File: config.mk
export PLATFORM = ihp-sg13g2
export DESIGN_NAME = hazard_unit
export DESIGN_NICKNAME = d
export VERILOG_FILES = /design/src/rtl/hazard_unit_pkg.sv /design/src/rtl/sat_counter16.sv /design/src/rtl/hazard_unit.sv
export SDC_FILE = /design/constraint.sdc
export NUM_CORES = 1
export LEC_CHECK = 0
export BUFFER_PORTS_ARGS = -buffer_cell sg13g2_buf_2
export CAP_MARGIN = 20
export CORE_AREA = 24 24 87 90
export CTS_BUF_LIST = sg13g2_buf_2
export DETAILED_ROUTE_END_ITERATION = 12
export DIE_AREA = 0 0 111 114
export PLACE_DENSITY = 0.86
export SYNTH_ARGS = -nofsm -noshare
export SYNTH_HDL_FRONTEND = slang
export SYNTH_SLANG_ARGS = --single-unit
File: constraint.sdc
create_clock -name clk -period 2.42 [get_ports clk]
set_clock_uncertainty 0.05 [all_clocks]
set_input_delay 0.242 -clock clk [delete_from_list [all_inputs] [get_ports clk]]
set_output_delay 0.242 -clock clk [all_outputs]
set_load 0.02 [all_outputs]
File: src/rtl/hazard_unit_pkg.sv
`default_nettype none
// ============================================================================
//  Module   : hazard_unit_pkg
//  Purpose  : Shared pipeline definitions for the hazard unit: FSM state
//             encoding, default double-precision FP EX latency, and the
//             register-index width.
//  Ports    : none (package)
//  Revision : 1.0  initial release
// ============================================================================
package hazard_unit_pkg;

   localparam int REGW                = 5;
   localparam int FP_DBL_LAT_DEFAULT  = 3;

   typedef enum logic [0:0] {
      IDLE    = 1'b0,
      FP_WAIT = 1'b1
   } hu_state_t;

endpackage : hazard_unit_pkg
`default_nettype wire

File: src/rtl/sat_counter16.sv
`default_nettype none
// ============================================================================
//  Module   : sat_counter16
//  Purpose  : 16-bit up-counter with enable that sticks at 16'hFFFF.
//  Ports    : clk   - clock
//             rst   - asynchronous active-high reset (clears count)
//             en    - count enable, one increment per rising edge
//             count - current count value
//  Revision : 1.0  initial release
// ============================================================================
module sat_counter16 (
   input  logic        clk,
   input  logic        rst,
   input  logic        en,
   output logic [15:0] count
);

   localparam logic [15:0] c_MAX = 16'hFFFF;

   always_ff @(posedge clk or posedge rst) begin
      if (rst) begin
         count <= 16'h0000;
      end else if (en && (count != c_MAX)) begin
         count <= count + 16'h0001;
      end
   end

endmodule : sat_counter16
`default_nettype wire

File: src/rtl/hazard_unit.sv
`default_nettype none
// ============================================================================
//  Module   : hazard_unit
//  Purpose  : Pipeline hazard detection. Stalls ID for one cycle on a
//             load-use dependency, holds ID for FP_DBL_LAT-1 cycles behind a
//             double-precision FP op in EX, and squashes IF/ID on taken
//             branches/jumps when not stalled.
//  Ports    : clk, rst            - clock, asynchronous active-high reset
//             id_rs, id_rt        - source register fields of ID instruction
//             id_rt_is_src        - ID instruction reads rt
//             ex_mem_read, ex_dst - load indicator / destination of EX instr
//             ex_floatop,ex_double- EX instruction is a double FP op
//             branch_taken, jump  - control transfer resolved in ID
//             Stall               - bubble request to control unit
//             PCWrite, IFIDWrite  - PC / IF-ID write enables
//             IFIDFlush           - squash fetched instruction
//             fp_busy             - double FP op occupying EX
//             stall_count         - saturating stalled-cycle count
//  Revision : 1.0  initial release
// ============================================================================
module hazard_unit
   import hazard_unit_pkg::*;
#(
   parameter int FP_DBL_LAT = FP_DBL_LAT_DEFAULT
) (
   input  logic            clk,
   input  logic            rst,
   input  logic [REGW-1:0] id_rs,
   input  logic [REGW-1:0] id_rt,
   input  logic            id_rt_is_src,
   input  logic            ex_mem_read,
   input  logic [REGW-1:0] ex_dst,
   input  logic            ex_floatop,
   input  logic            ex_double,
   input  logic            branch_taken,
   input  logic            jump,
   output logic            Stall,
   output logic            PCWrite,
   output logic            IFIDWrite,
   output logic            IFIDFlush,
   output logic            fp_busy,
   output logic [15:0]     stall_count
);

   // Counter preload: FP_DBL_LAT-2 down to 0 inclusive = FP_DBL_LAT-1 stalls.
   localparam logic [3:0] c_FP_LOAD = 4'(FP_DBL_LAT - 2);

   hu_state_t  r_state;
   logic [3:0] r_fp_cnt;

   logic w_idle;
   logic w_load_use;
   logic w_fp_trig;

   assign w_idle = (r_state == IDLE);

   // Writes to r0 never create a dependency.
   assign w_load_use = w_idle && ex_mem_read && (ex_dst != '0) &&
                       ((ex_dst == id_rs) || (id_rt_is_src && (ex_dst == id_rt)));

   // Loads/stores of doubles go through the load-use path, not the FP wait.
   assign w_fp_trig  = w_idle && ex_floatop && ex_double && !ex_mem_read;

   assign Stall      = !w_idle || w_load_use;
   assign PCWrite    = !Stall;
   assign IFIDWrite  = !Stall;
   // A flush during a stall is dropped; the branch re-resolves once ID moves.
   assign IFIDFlush  = (branch_taken || jump) && !Stall;

   always_ff @(posedge clk or posedge rst) begin
      if (rst) begin
         r_state  <= IDLE;
         r_fp_cnt <= 4'd0;
         fp_busy  <= 1'b0;
      end else begin
         case (r_state)
            IDLE: begin
               if (w_fp_trig) begin
                  r_state  <= FP_WAIT;
                  r_fp_cnt <= c_FP_LOAD;
                  fp_busy  <= 1'b1;
               end
            end
            FP_WAIT: begin
               if (r_fp_cnt == 4'd0) begin
                  r_state <= IDLE;
                  fp_busy <= 1'b0;
               end else begin
                  r_fp_cnt <= r_fp_cnt - 4'd1;
               end
            end
            default: begin
               r_state  <= IDLE;
               r_fp_cnt <= 4'd0;
               fp_busy  <= 1'b0;
            end
         endcase
      end
   end

   sat_counter16 u_stall_cnt (
      .clk   (clk),
      .rst   (rst),
      .en    (Stall),
      .count (stall_count)
   );

endmodule : hazard_unit
`default_nettype wire

==> results of run 1 <==
[registers in the layout (all words and copies together), names as in the netlist]
name	cells
fp_busy	1
r_fp_cnt	4
r_state	1
u_stall_cnt.count	16
[per-stage QoR]
step,instance area [um2],utilization [%],total power (W),cells,hold slack (ns)
after global routing,2530,66.5,0.00105,167,0.222
after CTS,2530,66.5,0.00101,167,0.221
after global placement,2470,65.0,0.000880,160,0.230
final,2530,66.5,0.00100,167,0.225
after floorplan,2120,-,0.000792,117,0.233
after detailed placement,2470,65.0,0.000895,160,0.236
[cells by family (layout without fill, tap and decap cells)]
group           after synthesis  count (layout)  synth area share (%)
compound gates               12              12                  5.56
xor+xnor                     23              23                  15.8
buf+inv                      13              63                  5.57
flops                        22              22                  50.9
mux                           2               2                  1.71
simple gates                 45              45                  20.5
[tightest hold or removal path, stage by stage]
cell and delay [ns]:
buf_2 0.06, nand4_1 0.07, a22oi_1 0.07
[placed cells by master (no fill, tap or decap), drive strengths merged]
master and count:
nand4 8, inv 10, and4 3, mux2 2, buf 53, nand3 7
nor4 2, xor2 9, or3 1, nor2 6, o21ai 7, xnor2 14
a21o 1, dfrbpq 22, or4 1, nand2b 1, and2 8, a21oi 1
a22oi 3, and3 1, nor3 2, nand2 5
[cells in the mapped netlist (all sizes together)]
library cell  instances
nor2                  6
and4                  3
and3                  1
xor2                  9
nand4                 8
and2                  8
a21oi                 1
nor4                  2
nor3                  2
nand3                 7
xnor2                14
or3                   1
a21o                  1
or4                   1
nand2b                1
a22oi                 3
buf                   5
nand2                 5
o21ai                 7
dfrbpq               22
mux2                  2
inv                   8
[power groups by stage]
stage | clock network [W] | logic, W | registers [W]
after floorplan | 0 | 0.000122 | 0.000670
after global placement | 0 | 0.000237 | 0.000643
after detailed placement | 0 | 0.000248 | 0.000647
after CTS | 0.000120 | 0.000248 | 0.000638
after global routing | 0.000136 | 0.000267 | 0.000647
final | 0.000118 | 0.000244 | 0.000639
[final timing paths]
kind / startpoint / end / slack [ns] / depth (start not counted)
setup / recovery: ex_dst[1] / IFIDWrite / 0.63 / 9
hold / removal: ex_floatop / fp_busy / 0.23 / 3
setup reg to reg: u_stall_cnt.count[1] / u_stall_cnt.count[2] / 0.79 / 7
hold reg to reg: u_stall_cnt.count[12] / u_stall_cnt.count[12] / 0.25 / 1
max in group asynchronous: rst / u_stall_cnt.count[13] / 1.67 / 3
min in group asynchronous: rst / u_stall_cnt.count[5] / 0.36 / 2
[metal layers]
layer   up-vias  global-route usage, %  share of wire [%]
Metal3       21                   6.28                 35
Metal1      514                      -                  -
Metal2      417                   14.5                 64
Metal4        0                      0                1.2
Metal5        -                      0                  0
[layout make-up]
class	instances	share of cell area, %
inverters	8	1.72
clock buffers	5	1.79
repair buffers	48	16.9
clock inverters	2	0.431
multi-input cells	82	36.5
flip-flops and latches	22	42.6
==> flow_summary.toml, run 1 <==
[outcome]
outcome = "complete, no violations"

[timing]
rsz0062_at_grt = "false"
clock.fmax_ghz = 0.559
setup_viol = 0
hold_violations = 0
final_max_slew_viol_count = 0
drv_fanout = 0
worst_pin_slew_ns = 0.275
min_period_ns = 1.79
relSlewSlack_pct = 89.0
setup-tns-final_ns = 0
post-route-period-util_pct = 73.9
fin_ws_ns = 0.632

[routing]
vias_per_cell = 5.70
drc = 0
postRouteAntennaNets = 0
first_pass_iters = 4
wl_metal3_um = 1520
metal2Wirelength_um = 2790
via_count = 952
drtIter0Drc = 89
wl_metal4_um = 52
routedWlPerCell_um = 26.1
wl_um = 4360

[power_and_ir_drop]
pwr-share-seq_pct = 63.8
cellPowerDensity_mw_per_mm2 = 396
intPower_w = 0.000738
clockPowerShare_pct = 11.8
p_sw_share_pct = 26.3
p_leak_nw = 90.7
pwr-share-comb_pct = 24.4
p_sw_w = 0.000263
vdd_drop_max_mv = 5.76

[yosys]
syn-num-nets = 140
syn_area_mm2 = 0.00212
syn_area_per_cell_um2 = 18.1
synthTopCellsByArea = "dfrbpq_1 (51%), xnor2_1 (9.6%), xor2_1 (6.2%)"
synth_top_cell_by_area = "dfrbpq_1"
yosysWarnings = 1
synth_top_area_share_pct = 50.9
ys_ff_latch = 22
syn_inst = 117
synth.distinct_cells = 24
seq_area_frac_synth_pct = 50.9

[worst_setup_path]
crit_family = "buffers and inverters"
crit_path_start_kind = "input port"
critical_path.max_fanout = 7
required_ns = 2.13
slowest_stage = "o21ai_1"
crit_chain = "buf_2 > xor2_1 > nor4_1 > a22oi_1 > o21ai_1 > buf_1 > buf_1 > inv_1 > buf_2"
crit_path_end_kind = "primary output"
max_stage_delay_ns = 0.25
critical_path_buf_inv_count = 5
arrival_ns = 1.50
crit_type = "in -> out"

[global_routing]
track_usage_pct = 4.91
grt_overflow_total = 0
antenna_found_initial = 0
grt_pass1_vias = 982
grt_pass1_wl_um = 6690
grt_max_degree = 9

[clock_tree]
cts_htree_levels = 2
ctsHoldBuffers = 0
cts_tree = "done"
cts_setup_buffers = 0
numCtsBuffers = 5
cts_root_buf = "buf_2"
cts.sinks = 22
cts-resized-gates = 0
clk_latency_ns = 0.19
path_clk_slew_ns = 0.06
clock_path_buffers = 2

[placement]
portBuffers = 43
hpwl_um = 3730
pre_cts_slack_ns = 0.630
gp_congestion = 0.511

[die]
rows = 16
die_area_mm2 = 0.0127
taps = 0
start_util_pct = 55.7
dieWidth_um = 111
die_h_um = 114
core_area_mm2 = 0.00380
io_pins = 44

[worst_hold_path]
hp-class = "in -> reg"

[cells_and_area]
ff_latch_area_mm2 = 0.00108
n_antenna_cell = 0
fillers = 206
drive_above_1_share_pct = 29.3
multi_input_area_um2 = 924
area_delta_synth_final_pct = 19.3
fin_nets = 190

[run]
cap_violations = 0
Power figures use the tool's default switching activity.
==> run 2: changes to the inputs <==
--- a/config.mk
+++ b/config.mk
@@ -5,13 +5,14 @@
 export SDC_FILE = /design/constraint.sdc
 export NUM_CORES = 1
 export LEC_CHECK = 0
+export ABC_AREA = 1
 export BUFFER_PORTS_ARGS = -buffer_cell sg13g2_buf_2
 export CAP_MARGIN = 20
-export CORE_AREA = 24 24 87 90
+export CORE_AREA = 24 24 92 95
 export CTS_BUF_LIST = sg13g2_buf_2
 export DETAILED_ROUTE_END_ITERATION = 12
-export DIE_AREA = 0 0 111 114
-export PLACE_DENSITY = 0.86
+export DIE_AREA = 0 0 116 119
+export PLACE_DENSITY = 0.82
 export SYNTH_ARGS = -nofsm -noshare
 export SYNTH_HDL_FRONTEND = slang
 export SYNTH_SLANG_ARGS = --single-unit
==> constraint.sdc (replaced) <==
create_clock -name clk -period 1.9 [get_ports clk]
set_clock_uncertainty 0.05 [all_clocks]
set_input_delay 0.19 -clock clk [delete_from_list [all_inputs] [get_ports clk]]
set_output_delay 0.19 -clock clk [all_outputs]
set_load 0.02 [all_outputs]
==> run 2 against run 1 <==
Total power rose by 41%. Non-clock buffer count rose by 12. Design area rose by 15%. Critical path depth rose by 2. Combinational power rose by 84%. First-iteration DRC count fell by 3.4%. Largest power group unchanged.
==> flow_summary.toml, run 2 <==
[global_routing]
grt_pass1_wl_um = 7830
antenna_found_initial = 0
grt_max_degree = 9
track_usage_pct = 5.01
grt_pass1_vias = 1264
grt_overflow_total = 0

[clock_tree]
cts-resized-gates = 0
cts.sinks = 22
cts_tree = "done"
clk_latency_ns = 0.19
path_clk_slew_ns = 0.06
ctsHoldBuffers = 0
numCtsBuffers = 5
cts_root_buf = "buf_2"
cts_setup_buffers = 0
clock_path_buffers = 2
cts_htree_levels = 2

[die]
die_area_mm2 = 0.0138
core_area_mm2 = 0.00460
start_util_pct = 52.3
taps = 0
dieWidth_um = 116
rows = 18
io_pins = 44
die_h_um = 119

[routing]
drtIter0Drc = 86
drc = 0
vias_per_cell = 5.44
via_count = 1251
first_pass_iters = 4
wl_metal4_um = 140
routedWlPerCell_um = 21.3
postRouteAntennaNets = 0
wl_metal3_um = 2240
top_layer = "Metal4"
metal2Wirelength_um = 2510
wl_um = 4900

[timing]
post-route-period-util_pct = 90.8
setup-tns-final_ns = 0
hold_violations = 0
final_max_slew_viol_count = 0
worst_pin_slew_ns = 0.218
hold_ws_ns = 0.142
setup_viol = 0
min_period_ns = 1.72
clock.fmax_ghz = 0.580
drv_fanout = 0
fin_ws_ns = 0.175
relSlewSlack_pct = 91.3

[cells_and_area]
largest_register_ffs = 16
n_antenna_cell = 0
final_cell_mix = "buf_2 (49), nand3_1 (33), inv_1 (22), dfrbpq_1 (22), nand2_1 (21)"
drive_above_1_share_pct = 23.5
final_common_cell = "buf_2"
design_area_mm2 = 0.00290
largestRegisters = "u_stall_cnt.count x16, r_fp_cnt x4"
fillers = 251
area_delta_synth_final_pct = 20.6
fin_nets = 253
regMostFlops = "u_stall_cnt.count"

[yosys]
synth_top_cell_by_area = "dfrbpq_1"
syn_inst = 169
ys_ff_latch = 22
ys_top_cells_by_count = "nand3_1 (33), dfrbpq_1 (22), nand2_1 (21)"
syn_area_mm2 = 0.00241
ys.flop_type = "dfrbpq_1"
syn-num-nets = 192
synth_most_common_cell = "nand3_1"
yosysWarnings = 1
synth_top_area_share_pct = 44.8
synth.distinct_cells = 22
seq_area_frac_synth_pct = 44.8
syn_area_per_cell_um2 = 14.2
synthTopCellsByArea = "dfrbpq_1 (45%), nand3_1 (12%), nand2_1 (6.3%)"

[placement]
placedInstanceArea_mm2 = 0.00282
pre_cts_slack_ns = 0.172
portBuffers = 43
gp_congestion = 0.576
hpwl_um = 4060

[worst_setup_path]
crit_chain = "nand2_2 > nor3_2 > nand4_1 > nor3_2 > nand4_1 > nor2_1 > nand3_1 > nand2_1 > buf_1 > nand3_1 > nand2_1"
crit_path_end_kind = "register"
arrival_ns = 1.75
crit_family = "simple AND/OR/NAND/NOR gates"
crit_path_start_kind = "register"
critical_path_buf_inv_count = 1
worstRegToRegCells = 11
required_ns = 1.93
r2r-start = "u_stall_cnt.count[1]"
crit_type = "reg -> reg"
cp-startpoint = "u_stall_cnt.count[1]"
slowest_stage = "dfrbpq_1"
critical_path.max_fanout = 8
max_stage_delay_ns = 0.24
cp.depth = 11

[worst_hold_path]
hp-class = "in -> reg"
min_path_cells = 3
hp-start = "ex_double"

[run]
cap_violations = 0

[outcome]
outcome = "complete, no violations"

[power_and_ir_drop]
vdd_drop_max_mv = 4.95
cellPowerDensity_mw_per_mm2 = 487
p_leak_nw = 118
run 2: changes by cell type in the layout (fill, tap and decap cells not counted), moves of 8 or more:
cell	delta
nor2b_1	+8
and2_1	-8
inv_1	+12
nand2_1	+16
buf_1	+11
nor2_1	+10
nand3_1	+26
run 2: kinds of logic after synthesis:
| kind of cell | synth area share, % |
|---|---|
| xor gates and xnor gates | 7.84 |
| DFF | 44.8 |
| AOI/OAI and AO/OA | 6.40 |
| buffers and inverters | 7.99 |
| and+or+nand+nor | 33.0 |
run 2: power breakdown:
part	switching, W	internal (W)
registers	0.0000552	0.000761
logic	0.000275	0.000174
clock network	0.0000930	0.0000557
run 2: layer usage:
layer | track usage [%] | up-vias
Metal1 | - | 693
Metal2 | 13.0 | 533
Metal3 | 7.70 | 25
Metal4 | 0 | 0
Metal5 | 0 | -
run 2: cell type report:
cell class	instances	area (um2)	area share, %
timing repair buffer	60	515	17.8
multi-input combinational	120	1140	39.2
clock buffer	5	45.4	1.56
inverter	21	116	4.00
clock inverter	2	10.9	0.375
sequential	22	1080	37.1
run 2: worst paths after layout:
path / endpoint / slack [ns]
max: u_stall_cnt.count[1] / 0.18
min: fp_busy / 0.14
max reg2reg: u_stall_cnt.count[1] / 0.18
min reg2reg: r_fp_cnt[3] / 0.25
max in group asynchronous: u_stall_cnt.count[10] / 1.24
min in group asynchronous: r_fp_cnt[0] / 0.26
run 2: through the flow:
| stage | total power [W] | std cells | util, % |
|---|---|---|---|
| after floorplan | 0.00114 | 169 | - |
| after global placement | 0.00127 | 219 | 61.2 |
| after detailed placement | 0.00128 | 219 | 61.2 |
| after CTS | 0.00142 | 226 | 62.4 |
| after global routing | 0.00150 | 230 | 63.0 |
| final | 0.00141 | 230 | 63.0 |
run 2: worst reg2reg max path: stages, from the launching register on:
cell	delay [ns]
dfrbpq_1	0.24
nand2_2	0.10
nor3_2	0.13
nand4_1	0.17
nor3_2	0.12
nand4_1	0.21
nor2_1	0.12
nand3_1	0.09
nand2_1	0.06
buf_1	0.16
nand3_1	0.10
nand2_1	0.06
==> run 3: changes to the inputs <==
==> constraint.sdc (replaced) <==
create_clock -name clk -period 1.9 [get_ports clk]
set_clock_uncertainty 0.05 [all_clocks]
set_input_delay 0.19 -clock clk [delete_from_list [all_inputs] [get_ports clk]]
set_output_delay 0.19 -clock clk [all_outputs]
set_load 0.05 [all_outputs]
==> run 3 against run 2 <==
Via count increased by 0.96%. Flip-flop and latch count stayed put. Die area is the same. Routed wire length increased by 1.0%. Non-clock buffer count fell by 1. Hold slack got worse by 0.0038 ns. Design area grew 0.19%. Core utilization is 0.12 points higher. Critical path depth is the same. Final cell count unchanged. Combinational power rose by 25%. Critical path type unchanged. Largest power group unchanged. Highest routed layer unchanged.
==> flow_summary.toml, run 3 (synthesis gave the netlist of run 2 again) <==
[outcome]
outcome = "complete, no violations"

[routing]
drtIter0Drc = 69
drc = 0
postRouteAntennaNets = 0
via_count = 1263
vias_per_cell = 5.49
wl_um = 4950
first_pass_iters = 4
routedWlPerCell_um = 21.5

[global_routing]
use_metal3_pct = 8.01
grt_pass1_vias = 1250
track_usage_pct = 5.06
grtUsagemetal2_pct = 12.9
grt_overflow_total = 0
busiest_layer = "Metal2"
grtUsagemetal4_pct = 0
grt_pass1_wl_um = 7860
antenna_found_initial = 0
grt_max_degree = 9

[worst_setup_path]
crit_path_start_kind = "register"
max_stage_delay_ns = 0.23
cp.depth = 11
slowest_stage = "dfrbpq_1"
required_ns = 1.93
critical_path_buf_inv_count = 2
crit_path_end_kind = "register"
r2r-end = "u_stall_cnt.count[0]"
crit_chain = "nand2_2 > nor3_2 > nand4_1 > nor3_2 > nand4_1 > buf_1 > nor3_2 > nand3_1 > buf_1 > nand3_1 > nand2_1"
cpMostUsedCell = "nor3_2"
crit_family = "simple AND/OR/NAND/NOR gates"
r2r-start = "u_stall_cnt.count[1]"
r2r_slack_ns = 0.17
crit_type = "reg -> reg"
cp-startpoint = "u_stall_cnt.count[1]"
arrival_ns = 1.76
critical_path.max_fanout = 8
worstRegToRegCells = 11

[cells_and_area]
finish.utilization_pct = 63.2
fin_nets = 252
largestRegisters = "u_stall_cnt.count x16, r_fp_cnt x4"
final_cell_mix = "buf_2 (51), nand3_1 (33), inv_1 (22)"
fillers = 261
regMostFlops = "u_stall_cnt.count"
largest_register_ffs = 16
area_delta_synth_final_pct = 20.8
design_area_mm2 = 0.00291
final_cells = 230
final_common_cell = "buf_2"
ff_latch_area_mm2 = 0.00108
drive_above_1_share_pct = 24.8
n_antenna_cell = 0
multi_input_area_mm2 = 0.00114

[run]
cap_violations = 0

[die]
die_area_mm2 = 0.0138
io_pins = 44
dieWidth_um = 116
core_area_mm2 = 0.00460
taps = 0
rows = 18
start_util_pct = 52.3
die_h_um = 119

[timing]
hold_violations = 0
final_max_slew_viol_count = 0
hold_ws_ns = 0.138
worst_pin_slew_ns = 0.204
min_period_ns = 1.73
drv_fanout = 0
post-route-period-util_pct = 90.9
relSlewSlack_pct = 91.9
setup_viol = 0
clock.fmax_ghz = 0.579

[worst_hold_path]
min_path_cells = 3
hp-class = "in -> reg"
hp-start = "ex_floatop"
hold_end = "fp_busy"

[clock_tree]
numCtsBuffers = 5
cts-resized-gates = 0
ctsHoldBuffers = 0
clock_path_buffers = 2
cts_tree = "done"
clk_latency_ns = 0.20
cts.sinks = 22
cts_setup_buffers = 0
cts_htree_levels = 2
cts_root_buf = "buf_2"
path_clk_slew_ns = 0.06

[placement]
gp_congestion = 0.597
portBuffers = 43
placedInstanceArea_mm2 = 0.00282
hpwl_um = 4080
dp.cells = 219

[power_and_ir_drop]
vdd_drop_max_mv = 4.87
p_total_w = 0.00154
cellPowerDensity_mw_per_mm2 = 529
p_leak_nw = 118
==> run 3: power by group <==
part	switching (W)	internal [W]	total (W)
logic	0.000383	0.000178	0.000562
clock network	0.0000941	0.0000656	0.000160
registers	0.0000557	0.000763	0.000818
total	0.000533	0.00101	0.00154
==> run 3: worst max path at each step <==
stage                                       to  slack [ns]
after detailed placement  u_stall_cnt.count[1]        0.15
after global routing      u_stall_cnt.count[3]       -0.01
after global placement    u_stall_cnt.count[1]        0.23
final                     u_stall_cnt.count[0]        0.17
after floorplan           u_stall_cnt.count[1]       0.008
after CTS                 u_stall_cnt.count[1]        0.13
==> run 3: layout make-up <==
class                           count  area share (%)
Timing Repair Buffer               59            17.5
Sequential cell                    22            37.1
Clock inverter                      2           0.374
Clock buffer                        6            1.87
Inverter                           21            3.99
Multi-Input combinational cell    120            39.1
==> run 3: layer usage <==
layer	wire, um	vias up
Metal4	113	0
Metal2	2470	550
Metal1	-	694
Metal3	2360	19
Metal5	0	-
==> run 3: through the flow <==
stage | setup TNS, ns | setup slack, ns
detailed placement | 0 | 0.152
finish | 0 | 0.172
floorplan | 0 | 0.00837
CTS | 0 | 0.129
global placement | 0 | 0.231
global route | -0.0176 | -0.0114
==> run 3: worst min-delay path, cell delays in order <==
cell and delay (ns):
buf_2 0.06, nand4_1 0.05, o21ai_1 0.05
